<file path="src/rtl/mux_arb_nch.sv">
// -----------------------------------------------------------------------------
// mux_arb_nch
// Registered N-channel, W-bit multiplexer with valid/ready handshakes.
// There are two ways to pick a channel:
//   - explicit select: mode = 0, and the channel comes from sel.
//   - round-robin:     mode = 1, scanning the valid channels from ptr.
// The output is held in a one-deep register, so the block can carry one word
// per cycle.
//
// Ports:
//   clk      - system clock, rising edge
//   reset_n  - asynchronous active-low reset
//   mode     - 0 = explicit select via sel, 1 = round-robin arbitration
//   sel      - channel index used in mode 0
//   d_in     - packed channel data, channel i at [i*WIDTH +: WIDTH]
//   d_valid  - per-channel valid
//   d_ready  - per-channel ready (combinational, at most one bit set)
//   y        - registered output data
//   y_valid  - output register holds a valid word
//   y_ready  - consumer accepts y this cycle
//   y_ch     - channel index that produced y
// -----------------------------------------------------------------------------
module mux_arb_nch #(
    parameter int WIDTH = 32,
    parameter int NCH   = 4,
    parameter int SW    = 2
) (
    input  logic                 clk,
    input  logic                 reset_n,
    input  logic                 mode,
    input  logic [SW-1:0]        sel,
    input  logic [NCH*WIDTH-1:0] d_in,
    input  logic [NCH-1:0]       d_valid,
    output logic [NCH-1:0]       d_ready,
    output logic [WIDTH-1:0]     y,
    output logic                 y_valid,
    input  logic                 y_ready,
    output logic [SW-1:0]        y_ch
);

    localparam int            NSLOT   = 2**SW;
    localparam logic [SW:0]   NCH_EXT = (SW+1)'(NCH);
    localparam logic [SW-1:0] LAST_CH = SW'(NCH-1);

    logic [WIDTH-1:0] y_reg;
    logic             y_valid_reg;
    logic [SW-1:0]    y_ch_reg;
    logic [SW-1:0]    ptr_reg;

    // Pad the channel set out to the full select range. Any SW-bit index then
    // addresses a real slot, and the unused slots always read as not valid.
    logic [NSLOT-1:0] valid_pad;
    logic [WIDTH-1:0] slot_data [NSLOT];

    genvar gi;
    generate
        for (gi = 0; gi < NSLOT; gi++) begin : g_slot
            if (gi < NCH) begin : g_real
                assign valid_pad[gi] = d_valid[gi];
                assign slot_data[gi] = d_in[gi*WIDTH +: WIDTH];
            end else begin : g_pad
                assign valid_pad[gi] = 1'b0;
                assign slot_data[gi] = '0;
            end
        end
    endgenerate

    // Round-robin candidate k is ptr+k. It wraps at NCH, not at 2**SW.
    // The sum is one bit wider than SW, so it cannot overflow before the wrap.
    logic [SW-1:0] rr_cand [NCH];
    logic [NCH-1:0] rr_hit;

    generate
        for (gi = 0; gi < NCH; gi++) begin : g_rr
            logic [SW:0] sum;
            assign sum         = {1'b0, ptr_reg} + (SW+1)'(gi);
            assign rr_cand[gi] = (sum >= NCH_EXT) ? SW'(sum - NCH_EXT) : sum[SW-1:0];
            assign rr_hit[gi]  = valid_pad[rr_cand[gi]];
        end
    endgenerate

    // Priority pick: the lowest offset from ptr wins. The loop scans downward,
    // so the last assignment made is the nearest valid channel.
    logic          rr_found;
    logic [SW-1:0] rr_idx;

    always_comb begin
        rr_found = 1'b0;
        rr_idx   = '0;
        for (int k = NCH - 1; k >= 0; k--) begin
            if (rr_hit[k]) begin
                rr_found = 1'b1;
                rr_idx   = rr_cand[k];
            end
        end
    end

    logic          sel_ok;
    logic          grant_valid;
    logic [SW-1:0] grant_idx;

    assign sel_ok = ({1'b0, sel} < NCH_EXT) && valid_pad[sel];

    always_comb begin
        grant_valid = 1'b0;
        grant_idx   = '0;
        if (mode) begin
            grant_valid = rr_found;
            grant_idx   = rr_idx;
        end else begin
            grant_valid = sel_ok;
            grant_idx   = sel;
        end
    end

    logic load_en;
    logic xfer;

    assign load_en = !y_valid_reg || y_ready;
    // reset_n gates the handshake, so no producer sees ready while reset is held.
    assign xfer    = reset_n && load_en && grant_valid;

    generate
        for (gi = 0; gi < NCH; gi++) begin : g_ready
            assign d_ready[gi] = xfer && (grant_idx == SW'(gi));
        end
    endgenerate

    logic [SW-1:0] ptr_next;
    assign ptr_next = (grant_idx == LAST_CH) ? '0 : grant_idx + SW'(1);

    always_ff @(posedge clk or negedge reset_n) begin
        if (!reset_n) begin
            y_reg       <= '0;
            y_valid_reg <= 1'b0;
            y_ch_reg    <= '0;
            ptr_reg     <= '0;
        end else begin
            if (xfer) begin
                y_reg       <= slot_data[grant_idx];
                y_ch_reg    <= grant_idx;
                y_valid_reg <= 1'b1;
                // The pointer moves only on round-robin grants. An explicit
                // select leaves it where round-robin last left it.
                if (mode) begin
                    ptr_reg <= ptr_next;
                end
            end else if (y_ready) begin
                // The word was consumed and nothing replaced it. Data and
                // channel keep their last values.
                y_valid_reg <= 1'b0;
            end
        end
    end

    assign y       = y_reg;
    assign y_valid = y_valid_reg;
    assign y_ch    = y_ch_reg;

endmodule

</file>
<file path="config.mk">
export PLATFORM = asap7
export DESIGN_NAME = mux_arb_nch
export DESIGN_NICKNAME = d
export VERILOG_FILES = /design/src/rtl/mux_arb_nch.sv
export SDC_FILE = /design/constraint.sdc
export NUM_CORES = 1
export LEC_CHECK = 0
export ABC_AREA = 1
export BUFFER_PORTS_ARGS = -buffer_cell BUFx2_ASAP7_75t_R
export CORE_MARGIN = 1
export CORE_UTILIZATION = 32
export CORNER = TC
export DETAILED_ROUTE_END_ITERATION = 12
export PLACE_DENSITY_LB_ADDON = 0.1
export SLEW_MARGIN = 20
export SYNTH_ARGS = -nofsm -noshare
export SYNTH_HDL_FRONTEND = slang
export SYNTH_SLANG_ARGS = --single-unit
</file>
<file path="constraint.sdc">
# times in ps, capacitances in fF
create_clock -name clk -period 545 [get_ports clk]
set_clock_uncertainty 15 [all_clocks]
set_input_delay 109 -clock clk [delete_from_list [all_inputs] [get_ports clk]]
set_output_delay 109 -clock clk [all_outputs]
set_load 5 [all_outputs]
</file>
==> metrics, run 1 <==
period utilization=0.965; Cell Area, Synth=59.3 um^2; GRT Overall Usage=0.0741; die extent in x=15.6 um; Wirelength per Cell=1.84 um; NumNets Final=833; Ys Warns=1; fraction of layout cells with a size suffix above 1=0.323; worst path required time=421 ps; vias in the first global route=4884; Layout Utilization=0.415; grt total ovfl=0; fillers=1021; via/cell ratio=5.85; die area=244 um^2; worst path cell trace=BUFx6f -> XOR2x2 -> OAI21x1 -> NAND2x1 -> NOR2x1 -> NAND2x1 -> AOI21x1 -> OAI21x1 -> NAND2x1 -> INVx1 -> BUFx2; Final ANT Viol Nets=0; die height=15.6 um; Tot Pwr=637 uW; status=finished clean; most frequent cells in the layout=BUFx2, INVx1, NAND3x1; H-Tree Depth=2; number of library cell types mapped by synthesis=27; Hold Path Class=reg -> reg; Num CTS Buffers=5; most common cell after layout, fill and taps aside=BUFx2; Rel. slew slack=0.476; PwrDens=8380 nW/um^2; fin crit period=526 ps; ANT cells=0; Min Hold Slack=45.4 ps; Crit. End Element=output port; Yosys reg bits=37; slowest CP cell=DFFASRHQNx1; worst slew pin tran=168 ps; max FFs per register=32; FP Rows=50; final wirelength=1.46 mm; core area=183 um^2; final setup vio count=0; Mapped Cells=484; clk slew on worst S/H paths=23 ps; Worst EP arrival=402 ps; I/O pins=177; Hold Buf Count CTS=0; Layout Area Growth over Synthesis=28.2%; global-route wire length before repair=2.32 mm; Static Leak=50.5 nW; Initial Util=0.324; setup TNS=0 ps; critical path type=reg -> out; average cell area after synthesis=0.122 um^2; DR iter-0 viols=86; post-synthesis sequential area ratio=0.237; worst-skew pair later-pin latency=56 ps; final hold viol count=0; via count=4653; max cap viols=0; RSZ-0062 raised after global routing=no; fmax=1900 MHz; root buffer cell=BUFx4; IO Port Bufs=176; Max Slew Vio Count=0; # DRC=0; CP dominant cell by count=NAND2x1; CTS max path bufs=2; Clock Sinks=37; first-pass iteration count of the detailed router=6; Worst setup SP type=flop; max incr delay on CP=87 ps; HPWL after detailed placement=1.16 mm; CTS tree=done; largest net degree at the start of global routing=38; Final GP Congestion=0.563; Worst IR Drop VDD=2770 uV; Worst Path Max Fanout=6
## stage by stage
step	instances	cell area (um^2)	worst slack, ps
after floorplan	520	60.8	80.8
final	796	76.0	18.9
after global routing	796	76.0	1.77
after global placement	781	74.5	63.8
after CTS	791	75.5	12.4
after detailed placement	781	74.5	61.5
## cell type report
class | instances | area (um^2) | share of cell area
inverters | 144 | 6.31 | 0.0831
tie cells | 37 | 1.62 | 0.0213
clock buffers | 8 | 0.729 | 0.00960
well taps | 100 | 2.92 | 0.0384
multi-input cells | 273 | 35.6 | 0.468
flip-flops and latches | 37 | 14.0 | 0.185
repair buffers | 197 | 14.8 | 0.195
## timing repair
item                       4_1_cts  5_1_grt
setup endpoints to repair        1        1
setup buffers                    2        5
gates resized for setup          0        1
pin swaps                        0        3
## synth_stat cells, drive strengths merged
cell | instances | area (um^2)
INV | 144 | 6.31
OA21 | 4 | 0.408
OR3 | 1 | 0.0875
AND2 | 8 | 0.758
NAND3 | 113 | 18.1
DFFASRHQN | 37 | 14.0
NAND2 | 31 | 2.89
AOI21 | 5 | 0.583
AO21 | 7 | 0.612
OAI21 | 21 | 2.45
OAI22 | 24 | 3.50
TIEHI | 1 | 0.0437
XNOR2 | 1 | 0.160
AND3 | 1 | 0.0875
NOR3 | 9 | 1.57
BUF | 29 | 3.30
NOR2 | 46 | 4.02
XOR2 | 2 | 0.321
## power by group
part | internal, mW | switching (mW) | leakage [nW]
Combinational | 0.149 | 0.284 | 42.7
Sequential | 0.137 | 0.0186 | 6.93
Clock | 0.0220 | 0.0264 | 0.801
Total | 0.307 | 0.329 | 50.5
## critical path, delay by kind of cell (launching register included)
family | cells | cell delay, ps
and+or+nand+nor | 4 | 85
xor gates and xnor gates | 1 | 38
DFF | 1 | 87
buffers and inverters | 3 | 76
AOI/OAI and AO/OA | 3 | 57
## worst paths after layout
check / from / endpoint / slack, ps / depth (start not counted)
worst max-delay path: ptr_reg[0] / d_ready[3] / 19 / 11
worst min-delay path: y_valid / y_valid / 45 / 1
worst max register to register: ptr_reg[0] / y[21] / 96 / 12
worst min register to register: y_valid / y_valid / 45 / 1
max in group asynchronous: reset_n / y[11] / 412 / 2
min in group asynchronous: reset_n / y_valid / 69 / 2
## cells by family after synthesis
logic type / share of synthesized area
other: 0.000738
flip-flops: 0.237
AO/OA/AOI/OAI: 0.127
AND/OR/NAND/NOR: 0.465
XOR/XNOR: 0.00812
buffers and inverters: 0.162
## layer usage
| layer | wire (um) | share of wire | vias to the layer above | track usage |
|---|---|---|---|---|
| M1 | - | - | 1871 | - |
| M2 | 573 | 0.39 | 2421 | 0.161 |
| M3 | 637 | 0.44 | 272 | 0.138 |
| M4 | 154 | 0.11 | 89 | 0.0351 |
| M5 | 98 | 0.067 | 0 | 0.0298 |
| M6 | 0 | 0 | 0 | 0 |
| M7 | 0 | 0 | - | 0 |
Note: power is estimated with default switching activity, not from simulation.
==> run 2, diff against run 1 <==
- CTS_CLUSTER_SIZE: not set -> 24
- SETUP_SLACK_MARGIN: not set -> 20.0
==> run 2 against run 1 <==
  * Setup slack improved by 20 ps
  * Die area did not move
  * Sequential power about the same
  * Global-route usage unchanged
  * Critical path depth increased by 1
  * Largest cell class unchanged
  * Final area grew 0.61%
  * First-iteration DRC count shrank 1.2%
  * Via count is 0.43% lower
  * Final cell count grew 0.50%
==> metrics, run 2 (same netlist as run 1, synthesis figures left out) <==
Layout Utilization=0.418 (+0.00255); clk slew on worst S/H paths=22 ps (about the same); worst path cell trace=BUFx6f -> BUFx6f -> XOR2x2 -> OAI21x1 -> NAND2x1 -> NOR2x1 -> NAND2x1 -> AOI21x1 -> OAI21x1 -> NAND2x2 -> INVx1 -> BUFx2; grt total ovfl=0 (unchanged); M4 WL=150 um (-2.6%); M2 usage=0.161 (about the same); Num CTS Buffers=5 (unchanged); M2 wire length=577 um (+0.70%); critical path type=reg -> out; max incr delay on CP=62 ps (-25 ps); final wirelength=1.46 mm (about the same); via count=4633 (-0.43%); worst path required time=421 ps (about the same); final setup vio count=0 (unchanged); GRT Overall Usage=0.0741 (unchanged); die area=244 um^2 (unchanged); most frequent cells in the layout=BUFx2, INVx1, NAND3x1; Worst EP arrival=382 ps (-20 ps); PwrDens=8430 nW/um^2 (+0.55%); CTS tree=done; H-Tree Depth=2 (unchanged); CTS max path bufs=2 (unchanged); DR iter-0 viols=85 (-1.2%); fin crit period=506 ps (-20.4 ps); fraction of layout cells with a size suffix above 1=0.329 (+0.00530); Post-DP Area=74.5 um^2 (unchanged); NumNets Final=837 (+0.48%); Layout Area Growth over Synthesis=29.0%; worst-skew pair later-pin latency=55 ps (about the same); fillers=1021 (unchanged); ANT cells=0 (unchanged); largest net degree at the start of global routing=38 (unchanged); worst slew pin tran=168 ps (+0.318 ps); I/O pins=177 (unchanged); period utilization=0.928 (-0.0374); # DRC=0 (unchanged); die height=15.6 um (unchanged); slowest CP cell=DFFASRHQNx1; IO Port Bufs=176 (unchanged); final hold viol count=0 (unchanged); die extent in x=15.6 um (unchanged); Final GP Congestion=0.563 (unchanged); Hold Path Class=reg -> reg; max cap viols=0 (unchanged); HPWL after detailed placement=1.16 mm (unchanged); core area=183 um^2 (unchanged); Crit. End Element=output port; Max Slew Vio Count=0 (unchanged); vias in the first global route=4890 (+0.12%); first-pass iteration count of the detailed router=6 (unchanged); most common cell after layout, fill and taps aside=BUFx2; M4 Usage GRT=0.0351 (unchanged); GRT busiest layer=M2; RSZ-0062 raised after global routing=no; setup TNS=0 ps (unchanged); status=finished clean; GRT M3 Usage=0.138 (about the same); Min Hold Slack=45.4 ps (-0.0305 ps); FP Rows=50 (unchanged); fmax=1980 MHz (+4.0%); via/cell ratio=5.79 (-0.93%); max FFs per register=32 (unchanged); placed insts=781 (unchanged); Clock Sinks=37 (unchanged); global-route wire length before repair=2.32 mm (unchanged); Worst Path Max Fanout=6 (unchanged); Hold Buf Count CTS=0 (unchanged); root buffer cell=BUFx4; Wirelength per Cell=1.83 um (-0.43%); Layout Cells excl Fill=800 (+0.50%); Worst IR Drop VDD=2460 uV (-11%); Worst setup SP type=flop; Final ANT Viol Nets=0 (unchanged); Static Leak=51.1 nW (+1.3%); Initial Util=0.324 (unchanged); Rel. slew slack=0.475 (-0.000994); design area=76.4 um^2 (+0.61%); WL M3=636 um (-0.16%)
-- run 2: timing repair --
| item | in CTS | in global routing |
|---|---|---|
| setup endpoints to repair | 4 | 3 |
| setup buffers | 3 | 8 |
| pin swaps | 0 | 5 |
| gates resized for setup | 0 | 1 |
-- run 2: final timing paths --
kind / slack [ps] / from / cells after the start / endpoint
worst max-delay path: 39 / ptr_reg[0] / 12 / d_ready[3]
worst min-delay path: 45 / y_valid / 1 / y_valid
worst max register to register: 102 / ptr_reg[0] / 13 / y[17]
worst min register to register: 45 / y_valid / 1 / y_valid
max in group asynchronous: 412 / reset_n / 2 / y[11]
min in group asynchronous: 70 / reset_n / 2 / y_valid
-- run 2: final cells by class --
type                    count  area, um^2  share of cell area
clock buffers               8       0.729             0.00954
inverters                 144        6.31              0.0826
repair buffers            201        15.2               0.199
flip-flops and latches     37        14.0               0.184
tie cells                  37        1.62              0.0212
well taps                 100        2.92              0.0382
multi-input cells         273        35.6               0.466
-- run 2: critical path: cells and delay by family (launching register included) --
| kind | cells | cell delay (ps) |
|---|---|---|
| XOR/XNOR | 1 | 37 |
| AND/OR/NAND/NOR | 4 | 76 |
| flip-flops | 1 | 62 |
| buffers and inverters | 4 | 86 |
| AO/OA/AOI/OAI | 3 | 61 |
-- run 2: per-stage QoR --
stage / power (mW) / worst slack [ps]
detailed placement: 0.586 / 61.5
finish: 0.644 / 39.3
CTS: 0.641 / 25.9
global placement: 0.585 / 63.8
global route: 0.672 / 21.9
floorplan: 0.517 / 80.8
-- run 2: per-layer routing --
layer / vias up / part of all wire
M7: - / 0
M6: 0 / 0
M5: 0 / 0.067
M4: 91 / 0.10
M3: 261 / 0.43
M2: 2402 / 0.39
M1: 1879 / -
-- run 2: where the power goes --
part	total [mW]	switching, mW	internal (mW)
sequential	0.152	0.0157	0.137
clock	0.0482	0.0262	0.0220
combinational	0.444	0.289	0.154
total	0.644	0.331	0.313
==> run 3, diff against run 2 <==
- clock period: 545 -> 650 ps (I/O delays scaled with it)
==> run 3 against run 2 <==
  * Via count decreased by 0.39%
  * Core utilization decreased by 0.28 points
  * First-iteration DRC count decreased by 15%
  * Combinational power decreased by 18%
  * Global-route usage increased by 0.10 points
  * Power decreased by 15%
==> metrics, run 3 (same netlist as run 1, synthesis figures left out) <==
status=finished clean; max cap viols=0 (unchanged); RR Endpoint=y[20]; RSZ-0062 raised after global routing=no; ANT cells=0 (unchanged); multi-input logic area=35.6 um^2 (-0.16%); pre-CTS setup slack=98.6 ps (+37.1 ps); worst path required time=505 ps (+84 ps); global-route wire length before repair=2.32 mm (unchanged); Worst Reg2Reg Path Length in Cells=13 (unchanged); vias in the first global route=4741 (-3.0%); DR iter-0 viols=72 (-15%); Crit. End Element=output port; core area=183 um^2 (unchanged); clk slew on worst S/H paths=23 ps (about the same); Initial Util=0.324 (unchanged); root buffer cell=BUFx4; register area=14.0 um^2 (unchanged); CTS tree=done; NumNets Final=828 (-1.1%); Worst setup SP type=flop; fraction of layout cells with a size suffix above 1=0.318 (-0.0102); H-Tree Depth=2 (unchanged); Worst Slack Setup Final=95.7 ps (+56.5 ps); first-pass iteration count of the detailed router=3 (-3); max FFs per register=32 (unchanged); GRT busiest layer=M2; Max Slew Vio Count=0 (unchanged); Worst Path Max Fanout=12 (+6); via count=4615 (-0.39%); M2 usage=0.160 (-0.00113); placed insts=778 (-0.38%); Static Leak=50.3 nW (-1.6%); worst hold path depth=1 (unchanged); worst-skew pair later-pin latency=57 ps (+2 ps); Final GP Congestion=0.540 (-4.1%); setup TNS=0 ps (unchanged); Rel. slew slack=0.424 (-0.0515); Hold Buf Count CTS=0 (unchanged); most common cell after layout, fill and taps aside=BUFx2; Hold Path Origin=y_valid; Num CTS Buffers=5 (unchanged); M4 Usage GRT=0.0393 (+0.00419); period utilization=0.853; Worst IR Drop VDD=2470 uV (+0.49%); fmax=1800 MHz; die height=15.6 um (unchanged); GRT M3 Usage=0.139 (+0.000990); # DRC=0 (unchanged); HPWL after detailed placement=1.17 mm (+1.2%); FP Rows=50 (unchanged); GRT Overall Usage=0.0751 (+0.00103); Worst EP arrival=409 ps (+28 ps); worst slew pin tran=184 ps (+16.5 ps); final wirelength=1.48 mm (+1.2%); Post-CTS Resized=0 (unchanged); R2R Setup Slk=193 ps (+91 ps); reg2reg start=ptr_reg[0]; final setup vio count=0 (unchanged); final hold viol count=0 (unchanged); die area=244 um^2 (unchanged); design area=75.9 um^2 (-0.67%); Final ANT Viol Nets=0 (unchanged); largest net degree at the start of global routing=39 (+2.6%); Clock Sinks=37 (unchanged); Worst Hold Endpoint=y_valid; fillers=1028 (+0.69%); Layout Cells excl Fill=791 (-1.1%); die extent in x=15.6 um (unchanged); grt total ovfl=0 (unchanged); Layout Area Growth over Synthesis=28.1%; Layout Utilization=0.415 (-0.00279); Hold Path Class=reg -> reg; I/O pins=177 (unchanged); CTS max path bufs=2 (unchanged); fin crit period=554 ps; PwrDens=7190 nW/um^2 (-15%); critical path type=reg -> out; Wirelength per Cell=1.87 um (+2.4%); IO Port Bufs=176 (unchanged); via/cell ratio=5.83 (+0.74%); Post-DP Area=74.2 um^2 (-0.35%); most frequent cells in the layout=BUFx2, INVx1, NAND3x1
-- run 3: worst max-delay path by stage --
| stage | start | end | slack (ps) |
|---|---|---|---|
| after floorplan | d_valid[2] | d_ready[3] | 144 |
| after global placement | d_valid[2] | d_ready[2] | 99 |
| after detailed placement | d_valid[2] | d_ready[2] | 99 |
| final | ptr_reg[0] | d_ready[2] | 96 |
| after global routing | ptr_reg[0] | d_ready[2] | 76 |
| after CTS | ptr_reg[0] | d_ready[2] | 42 |
-- run 3: per-layer routing --
layer	vias to the layer above	routed length [um]
M3	250	651
M2	2409	586
M1	1860	-
M5	0	92
M7	-	0
M6	0	0
M4	96	151
-- run 3: cell type report --
class	count	area share
Tap cell	100	0.0384
Sequential cell	37	0.185
Inverter	144	0.0832
Multi-Input combinational cell	273	0.469
Timing Repair Buffer	192	0.190
Tie cell	37	0.0213
Clock buffer	8	0.0140
-- run 3: power breakdown --
part	switching (mW)	internal [mW]	total, mW
clock network	0.0234	0.0305	0.0539
logic	0.240	0.123	0.363
registers	0.0142	0.115	0.129
-- run 3: through the flow --
| stage | total power, mW | hold WS [ps] |
|---|---|---|
| CTS | 0.544 | 45.4 |
| finish | 0.546 | 44.3 |
| floorplan | 0.433 | 43.0 |
| global route | 0.569 | 47.4 |
| detailed placement | 0.490 | 46.1 |
| global placement | 0.489 | 45.8 |
-- run 3: worst max-delay path, cell delays in order, from the launching register on --
cell	delay, ps
DFFASRHQNx1	63
BUFx6f	28
BUFx6f	20
XOR2x2	38
OAI21x1	18
NAND2x1	23
OAI21x1	17
INVx1	14
OAI21x1	11
AOI21x1	29
NAND2x2	41
INVx1	18
BUFx2	30
-- run 3: what timing repair did --
item                       in CTS  in global routing
setup endpoints to repair       0                  1
setup buffers                   0                  5
hold endpoints to repair        0                  0
